<file path="src/rtl/cve2_rf_wb_queue_pkg.sv">
// Shared types and helpers for the register-file writeback queue.
//   wb_entry_t    : one queued result (destination register + data), default 32-bit data
//   onehot_reg    : 32-bit one-hot decode of a register address
//   addr_is_zero  : true when an address behaves as x0 (bit 4 set also counts under RV32E)
package cve2_wb_pkg;

  localparam int unsigned WbDataWidth = 32;

  typedef struct packed {
    logic [4:0]             addr;
    logic [WbDataWidth-1:0] data;
  } wb_entry_t;

  function automatic logic [31:0] onehot_reg(input logic [4:0] addr);
    logic [31:0] oh;
    oh       = '0;
    oh[addr] = 1'b1;
    return oh;
  endfunction

  function automatic logic addr_is_zero(input logic [4:0] addr, input logic rv32e);
    if (rv32e) begin
      return addr[4] || (addr[3:0] == 4'd0);
    end
    return addr == 5'd0;
  endfunction

endpackage

</file>
<file path="src/rtl/cve2_wb_fifo2.sv">
// Dual-push / dual-pop circular buffer with occupancy count.
//   clk_i, rst_ni        : clock, asynchronous active-low reset
//   push0_i/push0_data_i : older entry to enqueue
//   push1_i/push1_data_i : younger entry, only meaningful together with push0_i
//   pop_num_i            : number of entries removed from the head (0..2)
//   head0_o / head1_o    : oldest and second-oldest entries
//   entries_o / valid_o  : raw storage and per-slot occupancy
//   count_o              : occupied entries
// The caller guarantees it never pushes into a full buffer or pops more than count_o.
module cve2_wb_fifo2 import cve2_wb_pkg::*; #(
  parameter int unsigned Depth = 4,
  parameter type entry_t = wb_entry_t,
  localparam int unsigned PtrW = $clog2(Depth),
  localparam int unsigned CntW = $clog2(Depth) + 1
) (
  input  logic            clk_i,
  input  logic            rst_ni,
  input  logic            push0_i,
  input  entry_t          push0_data_i,
  input  logic            push1_i,
  input  entry_t          push1_data_i,
  input  logic [1:0]      pop_num_i,
  output entry_t          head0_o,
  output entry_t          head1_o,
  output entry_t          entries_o [Depth],
  output logic [Depth-1:0] valid_o,
  output logic [CntW-1:0] count_o
);

  logic [PtrW-1:0] rptr_q, rptr_d;
  logic [PtrW-1:0] wptr_q, wptr_d;
  logic [PtrW-1:0] rptr_nx;
  logic [PtrW-1:0] offset;
  logic [CntW-1:0] count_q, count_d;
  entry_t          mem_q [Depth];
  entry_t          mem_d [Depth];

  always_comb begin
    mem_d  = mem_q;
    wptr_d = wptr_q;
    if (push0_i) begin
      mem_d[wptr_d] = push0_data_i;
      wptr_d        = wptr_d + 1'b1;
    end
    if (push1_i) begin
      mem_d[wptr_d] = push1_data_i;
      wptr_d        = wptr_d + 1'b1;
    end
    // Depth is a power of two, so pointer overflow is the modulo wrap.
    rptr_d  = rptr_q + PtrW'(pop_num_i);
    count_d = count_q + CntW'(push0_i) + CntW'(push1_i) - CntW'(pop_num_i);
  end

  always_ff @(posedge clk_i or negedge rst_ni) begin
    if (!rst_ni) begin
      rptr_q  <= '0;
      wptr_q  <= '0;
      count_q <= '0;
    end else begin
      rptr_q  <= rptr_d;
      wptr_q  <= wptr_d;
      count_q <= count_d;
    end
  end

  // Payload storage needs no reset: slots are only observed when valid.
  always_ff @(posedge clk_i) begin
    mem_q <= mem_d;
  end

  assign rptr_nx   = rptr_q + 1'b1;
  assign head0_o   = mem_q[rptr_q];
  assign head1_o   = mem_q[rptr_nx];
  assign entries_o = mem_q;
  assign count_o   = count_q;

  // A slot is occupied when its distance from the read pointer is below count.
  always_comb begin
    offset  = '0;
    valid_o = '0;
    for (int i = 0; i < Depth; i++) begin
      offset     = PtrW'(i) - rptr_q;
      valid_o[i] = {1'b0, offset} < count_q;
    end
  end

endmodule

</file>
<file path="src/rtl/cve2_rf_wb_queue.sv">
// Writeback queue feeding the two write ports of the flip-flop register file.
//   clk_i, rst_ni             : clock, asynchronous active-low reset
//   p0_* (execute), p1_* (LSU): valid/ready result producers
//   waddr/wdata/we_a_o, _b_o  : register file write ports (A wins on equal address)
//   pending_o                 : bit i set while a queued entry targets register i
//   count_o, empty_o          : occupancy
// Results are kept in program order; up to two retire per cycle. All write-port
// and status outputs come from registered state only.
module cve2_rf_wb_queue import cve2_wb_pkg::*; #(
  parameter bit          RV32E     = 1'b0,
  parameter int unsigned DataWidth = 32,
  parameter int unsigned Depth     = 4,
  localparam int unsigned CntW     = $clog2(Depth) + 1
) (
  input  logic                 clk_i,
  input  logic                 rst_ni,
  input  logic                 p0_valid_i,
  output logic                 p0_ready_o,
  input  logic [4:0]           p0_addr_i,
  input  logic [DataWidth-1:0] p0_data_i,
  input  logic                 p1_valid_i,
  output logic                 p1_ready_o,
  input  logic [4:0]           p1_addr_i,
  input  logic [DataWidth-1:0] p1_data_i,
  output logic [4:0]           waddr_a_o,
  output logic [DataWidth-1:0] wdata_a_o,
  output logic                 we_a_o,
  output logic [4:0]           waddr_b_o,
  output logic [DataWidth-1:0] wdata_b_o,
  output logic                 we_b_o,
  output logic [31:0]          pending_o,
  output logic [CntW-1:0]      count_o,
  output logic                 empty_o
);

  // Same layout as wb_entry_t, sized to this instance's data width.
  typedef struct packed {
    logic [4:0]           addr;
    logic [DataWidth-1:0] data;
  } entry_t;

  localparam logic [CntW-1:0] DepthC   = CntW'(Depth);
  localparam logic [CntW-1:0] DepthM1C = CntW'(Depth - 1);

  logic [CntW-1:0]  count;
  logic             p0_store, p1_store;
  logic             push0, push1;
  entry_t           push0_data, push1_data;
  logic [1:0]       pop_num;
  entry_t           head0, head1;
  entry_t           entries [Depth];
  logic [Depth-1:0] valid;
  logic [31:0]      pend_vec;

  // Readiness uses the registered count only; p0 must leave room for p1
  // whenever p1 is also offering a result, since p1 is enqueued first.
  assign p1_ready_o = count < DepthC;
  assign p0_ready_o = p1_valid_i ? (count < DepthM1C) : (count < DepthC);

  // x0 writes (and x16..x31 under RV32E) complete the handshake but are dropped.
  assign p1_store = p1_valid_i && p1_ready_o && !addr_is_zero(p1_addr_i, RV32E);
  assign p0_store = p0_valid_i && p0_ready_o && !addr_is_zero(p0_addr_i, RV32E);

  // Compact the pushes so the older stored result always lands in slot 0.
  always_comb begin
    push0      = p1_store || p0_store;
    push1      = p1_store && p0_store;
    push0_data = p1_store ? entry_t'{addr: p1_addr_i, data: p1_data_i}
                          : entry_t'{addr: p0_addr_i, data: p0_data_i};
    push1_data = entry_t'{addr: p0_addr_i, data: p0_data_i};
  end

  cve2_wb_fifo2 #(
    .Depth   (Depth),
    .entry_t (entry_t)
  ) u_fifo (
    .clk_i        (clk_i),
    .rst_ni       (rst_ni),
    .push0_i      (push0),
    .push0_data_i (push0_data),
    .push1_i      (push1),
    .push1_data_i (push1_data),
    .pop_num_i    (pop_num),
    .head0_o      (head0),
    .head1_o      (head1),
    .entries_o    (entries),
    .valid_o      (valid),
    .count_o      (count)
  );

  // With two entries the older goes on B and the younger on A, so the
  // register file's A-priority leaves the younger value on an address clash.
  always_comb begin
    we_a_o    = 1'b0;
    waddr_a_o = '0;
    wdata_a_o = '0;
    we_b_o    = 1'b0;
    waddr_b_o = '0;
    wdata_b_o = '0;
    pop_num   = 2'd0;
    if (count == CntW'(1)) begin
      we_a_o    = 1'b1;
      waddr_a_o = head0.addr;
      wdata_a_o = head0.data;
      pop_num   = 2'd1;
    end else if (count >= CntW'(2)) begin
      we_a_o    = 1'b1;
      waddr_a_o = head1.addr;
      wdata_a_o = head1.data;
      we_b_o    = 1'b1;
      waddr_b_o = head0.addr;
      wdata_b_o = head0.data;
      pop_num   = 2'd2;
    end
  end

  always_comb begin
    pend_vec = '0;
    for (int i = 0; i < Depth; i++) begin
      if (valid[i]) begin
        pend_vec = pend_vec | onehot_reg(entries[i].addr);
      end
    end
  end

  assign pending_o = {pend_vec[31:1], 1'b0};
  assign count_o   = count;
  assign empty_o   = (count == '0);

endmodule

</file>
<file path="config.mk">
export PLATFORM = ihp-sg13g2
export DESIGN_NAME = cve2_rf_wb_queue
export DESIGN_NICKNAME = d
export VERILOG_FILES = /design/src/rtl/cve2_rf_wb_queue_pkg.sv /design/src/rtl/cve2_wb_fifo2.sv /design/src/rtl/cve2_rf_wb_queue.sv
export SDC_FILE = /design/constraint.sdc
export NUM_CORES = 1
export LEC_CHECK = 0
export BUFFER_PORTS_ARGS = -buffer_cell sg13g2_buf_2
export CAP_MARGIN = 5
export CORE_MARGIN = 20
export CORE_UTILIZATION = 45
export CTS_CLUSTER_SIZE = 6
export DETAILED_ROUTE_END_ITERATION = 16
export GPL_TIMING_DRIVEN = 1
export HOLD_SLACK_MARGIN = 0.08
export PLACE_DENSITY_LB_ADDON = 0.05
export SLEW_MARGIN = 20
export SYNTH_ARGS = -nofsm -noshare
export SYNTH_HDL_FRONTEND = slang
export SYNTH_SLANG_ARGS = --single-unit
</file>
<file path="constraint.sdc">
create_clock -name clk_i -period 1.3 [get_ports clk_i]
set_clock_uncertainty 0.15 [all_clocks]
set_input_delay 0.13 -clock clk_i [delete_from_list [all_inputs] [get_ports clk_i]]
set_output_delay 0.13 -clock clk_i [all_outputs]
set_load 0.02 [all_outputs]
</file>
==> results of run 1 <==
==> worst min-delay path by stage <==
| stage | start | endpoint | slack, ns | cells past startpoint |
|---|---|---|---|---|
| after floorplan | rst_ni | u_fifo.rptr_q[0] | 0.08 | 0 |
| after global placement | u_fifo.entries_o[24] | u_fifo.entries_o[24] | 0.16 | 1 |
| after detailed placement | u_fifo.entries_o[18] | u_fifo.entries_o[18] | 0.16 | 1 |
| after CTS | p1_addr_i[4] | u_fifo.count_o[0] | 0.006 | 6 |
| after global routing | p1_addr_i[4] | u_fifo.count_o[0] | 0.04 | 6 |
| final | p1_addr_i[4] | u_fifo.count_o[0] | 0.05 | 6 |
==> registers in the layout, indices dropped and copies added (netlist names) <==
signal,count
u_fifo.wptr_q,2
u_fifo.rptr_q,2
u_fifo.entries_o,148
u_fifo.count_o,3
==> cell families after synthesis <==
group,Yosys count,synth area share
DFF,155,0.3465
and+or+nand+nor,735,0.3087
xor gates and xnor gates,4,0.002649
buffers and inverters,240,0.09993
muxes,76,0.1303
AOI/OAI and AO/OA,226,0.1113
other,2,0.0006624
==> report_power, final <==
part           internal, mW  switching (mW)  total, mW
combinational          10.3            8.36       18.7
clock                  3.67            1.74       5.41
sequential             9.63            1.41       11.0
==> timing repair <==
action,in CTS,in global routing
setup endpoints to repair,257,262
pin swaps,54,57
setup buffers,37,16
hold endpoints to repair,155,1
gates resized for setup,167,63
==> routing by layer <==
layer,up-vias,GRT usage,part of all wire
Metal1,6700,-,-
Metal2,6314,0.3065,0.51
Metal3,479,0.2017,0.45
Metal4,10,0,0.042
Metal5,-,0.0007044,0.0020
==> critical path: cells and delay by family, from the launching register on <==
kind                   cells  cell delay [ns]
buffers and inverters      4             0.38
flip-flops                 1             0.19
AND/OR/NAND/NOR            3             0.41
AO/OA/AOI/OAI              2             0.27
==> area by class of cell <==
| type | instances | area share |
|---|---|---|
| flip-flops and latches | 155 | 0.2346 |
| repair buffers | 670 | 0.2925 |
| inverters | 64 | 0.01086 |
| clock buffers | 50 | 0.04665 |
| tie cells | 149 | 0.03337 |
| clock inverters | 5 | 0.0008400 |
| multi-input cells | 1041 | 0.3811 |
==> placed cells by master, fill, tap and decap left out, drive strengths merged, types with 6 or more instances in the layout <==
| master | count |
|---|---|
| nand2b | 12 |
| nand3b | 8 |
| tiehi | 148 |
| nor2b | 50 |
| buf | 645 |
| nand4 | 33 |
| and2 | 16 |
| o21ai | 86 |
| a21o | 73 |
| inv | 69 |
| or4 | 16 |
| nand3 | 376 |
| or2 | 19 |
| a22oi | 45 |
| nor2 | 36 |
| nand2 | 95 |
| mux4 | 74 |
| nor4 | 20 |
| or3 | 16 |
| a221oi | 6 |
| a21oi | 16 |
| nor3 | 30 |
| dlygate4sd3 | 74 |
| dfrbpq | 155 |
==> stage by stage <==
step                      worst slack (ns)  setup TNS (ns)    util  cell area (µm²)  total power, mW
final                              -0.5971          -83.49  0.6826            32400            35.13
after global routing               -0.6672         -103.13  0.6826            32400            36.74
after CTS                          -0.5663          -83.42  0.6712            31860            34.52
after detailed placement           -0.2480          -42.05  0.5763            27360            27.21
after global placement             -0.2482          -40.54  0.5763            27360            26.98
after floorplan                    -0.1014          -10.33       -            23740            21.23
==> impl_metrics.env, run 1 <==
export IMPL_status="complete, but fails checks"
export IMPL_violations="max-fanout violations, negative setup slack"
export IMPL_layout_nets=2208
export IMPL_cts_tree="done"
export IMPL_finalCriticalPeriod_ns=1.897
export IMPL_cpMaxStageDelayCell="or4_1"
export IMPL_drc=0
export IMPL_max_vdd_ir_drop_mv=20.42
export IMPL_dr_wl_metal3_um=29660
export IMPL_routed_wl_um=66240
export IMPL_cts_buffers_inserted=49
export IMPL_first_iter_violations=993
export IMPL_register_area_um2=7602
export IMPL_tap_cells=0
export IMPL_ios=192
export IMPL_finalNonFillerCells=2134
export IMPL_min_path_type="in2reg"
export IMPL_synth_top_cell_area_share=0.3465
export IMPL_cap_violations=0
export IMPL_setup_slack_ns=-0.5971
export IMPL_powerDensity_nw_per_um2=1084
export IMPL_yosys_warnings=1
export IMPL_period_share=1.459
export IMPL_grt_pass1_vias=13615
export IMPL_core_um2=47470
export IMPL_cts_hold_buf=75
export IMPL_required_ns=1.02
export IMPL_reg2regPathDepth=10
export IMPL_die_area_um2=67960
export IMPL_avgSynthCellArea_um2=15.24
export IMPL_cp_max_fo=7
export IMPL_worstMarginPinSlew_ns=0.2849
export IMPL_h_tree_depth=5
export IMPL_synthToLayoutAreaGrowth_pct=47.84
export IMPL_track_usage=0.1245
export IMPL_leakagePower_nw=1238
export IMPL_drv_fanout=1
export IMPL_clk_latency_ns=0.38
export IMPL_syn_inst=1438
export IMPL_die_height_um=260.7
export IMPL_setup_worst_path_start="u_fifo.count_o[0]"
export IMPL_wl_per_cell_um=31.04
export IMPL_antenna_found_initial=0
export IMPL_synth_cell_types=36
export IMPL_overflow=0
export IMPL_timing_max_transition_violations_final=0
export IMPL_synthTopCellsByCount="nand3_1, dfrbpq_1, nand2_1, buf_1, o21ai_1"
export IMPL_gp_congestion=0.5372
export IMPL_clkTransAtPathRegs_ns=0.03
export IMPL_multiInputGateArea_um2=12350
export IMPL_critical_path_max_stage_delay_ns=0.23
export IMPL_slew_headroom=0.8864
export IMPL_hold_violations=0
export IMPL_start_util=0.4617
export IMPL_yosysSeqAreaShare=0.3465
export IMPL_holdWs_ns=0.04650
export IMPL_drive_gt1_frac=0.2474
export IMPL_rows=57
export IMPL_dr_wl_metal4_um=2814
export IMPL_post_dp_hpwl_um=50920
export IMPL_ant_nets=0
export IMPL_yosysMostFrequentCell="nand3_1"
export IMPL_max_freq_mhz=527.1
export IMPL_drt_pass1_iter_count=5
export IMPL_yosys_top_cells_area="dfrbpq_1, nand3_1, mux4_1"
export IMPL_fp_dieW_um=260.7
export IMPL_crit_path_frequent_cell="buf_8"
export IMPL_cts_max_path_buffers=3
export IMPL_diodes=0
export IMPL_rsz0062_at_grt="yes"
export IMPL_via_per_inst=6.328
export IMPL_synthesis_area_um2=21920
export IMPL_crit_type="reg2out"
export IMPL_grt_pass1_wl_um=98890
export IMPL_synth_seq_cells=155
export IMPL_wl_metal2_um=33640
export IMPL_worst_setup_path_end_kind="output port"
export IMPL_r2r_end="u_fifo.entries_o[89]"
export IMPL_r2r_start="u_fifo.count_o[1]"
export IMPL_dp_cells=1954
export IMPL_worstSetupStartpointType="flip-flop"
export IMPL_io_buffers=190
export IMPL_critical_path_arrival_ns=1.62
export IMPL_setup_viol=260
export IMPL_synthFlopType="dfrbpq_1"
export IMPL_synth_top_cell_by_area="dfrbpq_1"
export IMPL_vias=13503
export IMPL_clockRootBuffer="buf_8"
export IMPL_grt_max_degree=17
export IMPL_n_fill_cell=2317
export IMPL_crit_chain="buf_8 > o21ai_1 > nand2_1 > a21oi_2 > buf_8 > buf_2 > nor4_2 > or4_1 > buf_8"
export IMPL_r2r_setup_slack_ns=-0.28
export IMPL_cts_sinks=155
export IMPL_cp_endpoint="pending_o[11]"
(Power assumes the default switching activity.)
==> run 2, diff against run 1 <==
--- a/config.mk
+++ b/config.mk
@@ -14,6 +14,7 @@
 export GPL_TIMING_DRIVEN = 1
 export HOLD_SLACK_MARGIN = 0.08
 export PLACE_DENSITY_LB_ADDON = 0.05
+export REMOVE_ABC_BUFFERS = 1
 export SLEW_MARGIN = 20
 export SYNTH_ARGS = -nofsm -noshare
 export SYNTH_HDL_FRONTEND = slang
==> run 2 against run 1 <==
- the run still ends with max-fanout violations, negative setup slack unresolved
- die area unchanged
- flip-flop and latch count unchanged
- register-to-register slack got worse by 0.04 ns
- combinational power increased by 12%
- fmax increased by 4.5%
==> impl_metrics.env, run 2 (same netlist as run 1, synthesis figures left out) <==
export IMPL_status="complete, but fails checks"
export IMPL_violations="max-fanout violations, negative setup slack"
export IMPL_grt_pass1_vias=13831
export IMPL_die_area_um2=67960
export IMPL_cts_tree="done"
export IMPL_dr_max_layer_used="Metal5"
export IMPL_tns_ns=-76.82
export IMPL_max_vdd_ir_drop_mv=28.30
export IMPL_setup_slack_ns=-0.5147
export IMPL_ant_nets=0
export IMPL_drt_pass1_iter_count=5
export IMPL_timing_max_transition_violations_final=0
export IMPL_multiInputGateArea_um2=12350
export IMPL_cts_sinks=155
export IMPL_critical_path_arrival_ns=1.53
export IMPL_crit_type="reg2out"
export IMPL_reg2regPathDepth=10
export IMPL_first_iter_violations=956
export IMPL_cap_violations=0
export IMPL_gp_congestion=0.5410
export IMPL_wl_metal2_um=34540
export IMPL_grt_pass1_wl_um=102900
export IMPL_via_per_inst=6.493
export IMPL_tap_cells=0
export IMPL_track_usage=0.1300
export IMPL_cp_max_fo=8
export IMPL_n_fill_cell=2095
export IMPL_finalCriticalPeriod_ns=1.815
export IMPL_layout_nets=2247
export IMPL_worst_setup_path_end_kind="output port"
export IMPL_setup_viol=257
export IMPL_synthToLayoutAreaGrowth_pct=57.46
export IMPL_clockRootBuffer="buf_8"
export IMPL_leakagePower_nw=1187
export IMPL_die_height_um=260.7
export IMPL_mostFrequentLayoutCells="nand3_1, buf_8, buf_2"
export IMPL_rows=57
export IMPL_power_mw=37.39
export IMPL_worstMarginPinSlew_ns=0.2688
export IMPL_core_um2=47470
export IMPL_drive_gt1_frac=0.2629
export IMPL_drv_fanout=1
export IMPL_cts_buffers_inserted=49
export IMPL_post_dp_hpwl_um=52790
export IMPL_final_common_cell="nand3_1"
export IMPL_r2r_start="u_fifo.count_o[0]"
export IMPL_worstSetupStartpointType="flip-flop"
export IMPL_powerDensity_nw_per_um2=1083
export IMPL_clkTransAtPathRegs_ns=0.03
export IMPL_vias=14103
export IMPL_setup_worst_path_start="u_fifo.count_o[0]"
export IMPL_required_ns=1.02
export IMPL_dr_wl_metal4_um=4928
export IMPL_finalNonFillerCells=2172
export IMPL_fp_dieW_um=260.7
export IMPL_rsz0062_at_grt="yes"
export IMPL_cp_endpoint="pending_o[19]"
export IMPL_hold_violations=0
export IMPL_largest_register_ffs=148
export IMPL_cts_max_path_buffers=3
export IMPL_r2r_setup_slack_ns=-0.32
export IMPL_min_path_type="in2reg"
export IMPL_dr_wl_metal3_um=30170
export IMPL_h_tree_depth=5
export IMPL_period_share=1.396
export IMPL_diodes=0
export IMPL_dp_cells=1959
export IMPL_io_buffers=190
export IMPL_clk_latency_ns=0.37
export IMPL_antenna_found_initial=0
export IMPL_slew_headroom=0.8928
export IMPL_register_area_um2=7602
export IMPL_start_util=0.4617
export IMPL_routed_wl_um=69660
export IMPL_r2r_end="u_fifo.entries_o[81]"
export IMPL_wl_per_cell_um=32.07
export IMPL_holdWs_ns=0.1036
export IMPL_grt_max_degree=17
export IMPL_ios=192
export IMPL_drc=0
export IMPL_max_freq_mhz=551.1
export IMPL_overflow=0
-- run 2: changes by cell type in the layout (fill, tap and decap cells not counted), sizes merged --
cell,delta
dlygate4sd3,+1
dlygate4sd2,-1
buf,+38
-- run 2: final cells by class --
type                            count  area share
Sequential cell                   155      0.2203
Tie cell                          149     0.03134
Clock inverter                      5   0.0007886
Inverter                           64     0.01036
Timing Repair Buffer              709      0.3358
Multi-Input combinational cell   1041      0.3579
Clock buffer                       49     0.04359
-- run 2: how the worst min path moves through the flow --
stage                                     start                    end  slack, ns  depth (start not counted)
after floorplan                          rst_ni      u_fifo.count_o[0]       0.08                          0
after global placement    u_fifo.entries_o[102]  u_fifo.entries_o[102]       0.16                          1
after detailed placement  u_fifo.entries_o[102]  u_fifo.entries_o[102]       0.17                          1
after CTS                            p1_valid_i      u_fifo.count_o[0]       0.08                          5
after global routing               p1_addr_i[0]      u_fifo.count_o[0]       0.11                          6
final                                p1_valid_i      u_fifo.count_o[0]       0.10                          5
-- run 2: power by group --
part | switching, mW | internal, mW
Clock | 1.78 | 3.66
Sequential | 1.39 | 9.63
Combinational | 8.80 | 12.1
Total | 12.0 | 25.4
-- run 2: critical path: stages, from the launching register on --
cell	delay, ns
dfrbpq_2	0.19
buf_8	0.08
o21ai_1	0.11
nand2_1	0.11
buf_1	0.10
a21oi_2	0.11
buf_8	0.12
nor4_2	0.05
or4_1	0.22
buf_8	0.09
-- run 2: stage by stage --
step                utilization  instance area [µm²]  worst slack [ns]
CTS                      0.7057                33500           -0.4965
global route             0.7270                34510           -0.6163
floorplan                     -                21140            -6.584
finish                   0.7270                34510           -0.5147
detailed placement       0.5769                27380           -0.3610
global placement         0.5767                27380           -0.3507
-- run 2: routing by layer --
layer	vias to the layer above	GRT usage
Metal1	6787	-
Metal2	6605	0.3208
Metal5	-	0
Metal4	6	0.01019
Metal3	705	0.2025
-- run 2: timing repair --
| action | 4_1_cts | 5_1_grt |
|---|---|---|
| pin swaps | 208 | 51 |
| setup endpoints to repair | 258 | 259 |
| gates resized for setup | 284 | 93 |
| hold buffers | 75 | 0 |
| setup buffers | 61 | 33 |
| hold endpoints to repair | 156 | 0 |
==> run 3, diff against run 2 <==
--- a/config.mk
+++ b/config.mk
@@ -5,6 +5,7 @@
 export SDC_FILE = /design/constraint.sdc
 export NUM_CORES = 1
 export LEC_CHECK = 0
+export ABC_AREA = 0
 export BUFFER_PORTS_ARGS = -buffer_cell sg13g2_buf_2
 export CAP_MARGIN = 5
 export CORE_MARGIN = 20
@@ -15,7 +16,6 @@
 export HOLD_SLACK_MARGIN = 0.08
 export PLACE_DENSITY_LB_ADDON = 0.05
 export REMOVE_ABC_BUFFERS = 1
-export SLEW_MARGIN = 20
 export SYNTH_ARGS = -nofsm -noshare
 export SYNTH_HDL_FRONTEND = slang
 export SYNTH_SLANG_ARGS = --single-unit
==> constraint.sdc (replaced) <==
create_clock -name clk_i -period 2 [get_ports clk_i]
set_clock_uncertainty 0.15 [all_clocks]
set_input_delay 0.2 -clock clk_i [delete_from_list [all_inputs] [get_ports clk_i]]
set_output_delay 0.2 -clock clk_i [all_outputs]
set_load 0.02 [all_outputs]
==> run 3 against run 2 <==
- the run ends with max-fanout violations unresolved
- final cell count fell by 8.7%
- register-to-register slack improved by 0.43 ns
- flip-flop and latch count did not move
- critical path depth did not move
- combinational power fell by 55%
- first-iteration DRC count fell by 5.0%
- critical endpoint is now pending_o[5]
- largest cell class unchanged
==> impl_metrics.env, run 3 (same netlist as run 1, synthesis figures left out) <==
export IMPL_h_tree_depth=5
export IMPL_finalNonFillerCells=1983
export IMPL_die_height_um=260.7
export IMPL_largest_register_ffs=148
export IMPL_r2r_setup_slack_ns=0.11
export IMPL_first_iter_violations=908
export IMPL_cts_sinks=155
export IMPL_n_fill_cell=2665
export IMPL_critical_path_arrival_ns=1.61
export IMPL_io_buffers=190
export IMPL_post_dp_hpwl_um=50610
export IMPL_rsz0062_at_grt="yes"
export IMPL_p_sw_mw=6.928
export IMPL_cts_tree="done"
export IMPL_worstMarginPinSlew_ns=0.3266
export IMPL_powerDensity_nw_per_um2=717.1
export IMPL_mostFrequentLayoutCells="nand3_1, buf_2, buf_1"
export IMPL_overflow=0
export IMPL_layout_nets=2058
export IMPL_clockRootBuffer="buf_8"
export IMPL_die_area_um2=67960
export IMPL_dp_cells=1843
export IMPL_drv_fanout=1
export IMPL_slew_headroom=0.8697
export IMPL_violations="max-fanout violations"
export IMPL_via_per_inst=6.514
export IMPL_synthToLayoutAreaGrowth_pct=27.49
export IMPL_min_path_type="in2reg"
export IMPL_p_sw_frac=0.3458
export IMPL_grt_pass1_vias=13055
export IMPL_final_common_cell="nand3_1"
export IMPL_drive_gt1_frac=0.1720
export IMPL_fp_dieW_um=260.7
export IMPL_ios=192
export IMPL_max_vdd_ir_drop_mv=19.90
export IMPL_pwr_share_seq=0.358
export IMPL_status="complete, but fails checks"
export IMPL_crit_type="reg2out"
export IMPL_cts_buffers_inserted=49
export IMPL_leakagePower_nw=1387
export IMPL_setup_slack_ns=0.03592
export IMPL_dp_slack_ns=0.08409
export IMPL_pwr_share_clk=0.175
export IMPL_drt_pass1_iter_count=5
export IMPL_antenna_found_initial=0
export IMPL_wl_per_cell_um=32.31
export IMPL_finalCriticalPeriod_ns=1.964
export IMPL_start_util=0.4617
export IMPL_core_um2=47470
export IMPL_drc=0
export IMPL_grt_pass1_wl_um=95860
export IMPL_max_freq_mhz=509.1
export IMPL_cpMaxStageDelayCell="dfrbpq_2"
export IMPL_grt_max_degree=17
export IMPL_critical_path_max_stage_delay_ns=0.20
export IMPL_worst_setup_path_end_kind="output port"
export IMPL_vias=12917
export IMPL_worstSetupStartpointType="flip-flop"
export IMPL_timing_max_transition_violations_final=0
export IMPL_gp_congestion=0.5442
export IMPL_track_usage=0.1210
export IMPL_required_ns=1.65
export IMPL_cap_violations=0
export IMPL_diodes=0
export IMPL_ant_nets=0
export IMPL_clk_latency_ns=0.37
export IMPL_cts_max_path_buffers=3
export IMPL_period_share=0.9820
export IMPL_tap_cells=0
export IMPL_p_comb_frac=0.467
export IMPL_clkTransAtPathRegs_ns=0.03
export IMPL_setup_viol=0
export IMPL_rows=57
export IMPL_crit_chain="buf_8 > o21ai_1 > nand2_1 > a21oi_2 > buf_8 > buf_2 > or3_1 > nand4_1 > buf_2"
export IMPL_intPower_mw=13.11
export IMPL_cp_max_fo=6
export IMPL_hold_violations=0
export IMPL_routed_wl_um=64080
[run 3: cell count changes in the layout (fill, tap and decap cells not counted), sizes merged]
| cell | delta |
|---|---|
| buf | -190 |
| dlygate4sd3 | +1 |
[run 3: path summary, 6_finish.rpt]
path,end,startpoint,depth (start not counted)
worst max-delay path,pending_o[5],u_fifo.count_o[0],9
worst min-delay path,u_fifo.count_o[0],p1_addr_i[0],4
worst max register to register,u_fifo.entries_o[45],u_fifo.count_o[0],9
worst min register to register,u_fifo.entries_o[76],u_fifo.entries_o[76],1
max in group asynchronous,u_fifo.count_o[2],rst_ni,2
min in group asynchronous,u_fifo.rptr_q[0],rst_ni,2
[run 3: per-stage QoR]
| stage | power (mW) | utilization | TNS (ns) | instance area [µm²] | hold WS [ns] |
|---|---|---|---|---|---|
| floorplan | 13.56 | - | -879.15 | 21140 | 0.1353 |
| global placement | 16.02 | 0.5230 | 0 | 24820 | 0.1532 |
| detailed placement | 16.13 | 0.5230 | 0 | 24820 | 0.1656 |
| CTS | 19.88 | 0.5840 | -0.02779 | 27720 | 0.08904 |
| global route | 21.06 | 0.5886 | -0.5338 | 27940 | 0.1048 |
| finish | 20.04 | 0.5886 | 0 | 27940 | 0.1208 |
[run 3: routing by layer]
metal,share of wire,vias up,routed length [µm],track usage
Metal1,-,6380,-,-
Metal2,0.50,6051,32120,0.2963
Metal3,0.45,477,29050,0.1964
Metal4,0.045,9,2884,0.001583
Metal5,0.00037,-,24,0
[run 3: final cells by class]
type	count	area (µm²)	area share
Clock inverter	5	27.22	0.0009741
Tie cell	149	1081	0.03870
Inverter	64	357.4	0.01279
Timing Repair Buffer	520	5193	0.1859
Sequential cell	155	7599	0.2720
Clock buffer	49	1504	0.05383
Multi-Input combinational cell	1041	12180	0.4359
[run 3: power by group through the flow]
stage	Sequential [mW]	Combinational (mW)	Clock [mW]
3_3_place_gp	7.13	8.88	0
6_report	7.17	9.35	3.51
3_5_place_dp	7.18	8.95	0
4_1_cts	7.15	9.19	3.54
2_1_floorplan	7.30	6.26	0
5_1_grt	7.31	10.1	3.69
[run 3: repair_timing]
item                                    in CTS  in global routing
endpoints found under the setup margin      79                 81
pin swaps                                    5                 17
setup buffers                                2                  8
hold buffers                                76                  0
gates resized for setup                     35                 32
hold endpoints to repair                   157                  0
[run 3: worst max-delay path: cells and delay by family, from the launching register on]
kind / cells / cell delay (ns)
AOI/OAI and AO/OA: 2 / 0.25
buffers and inverters: 4 / 0.42
DFF: 1 / 0.20
and+or+nand+nor: 3 / 0.38
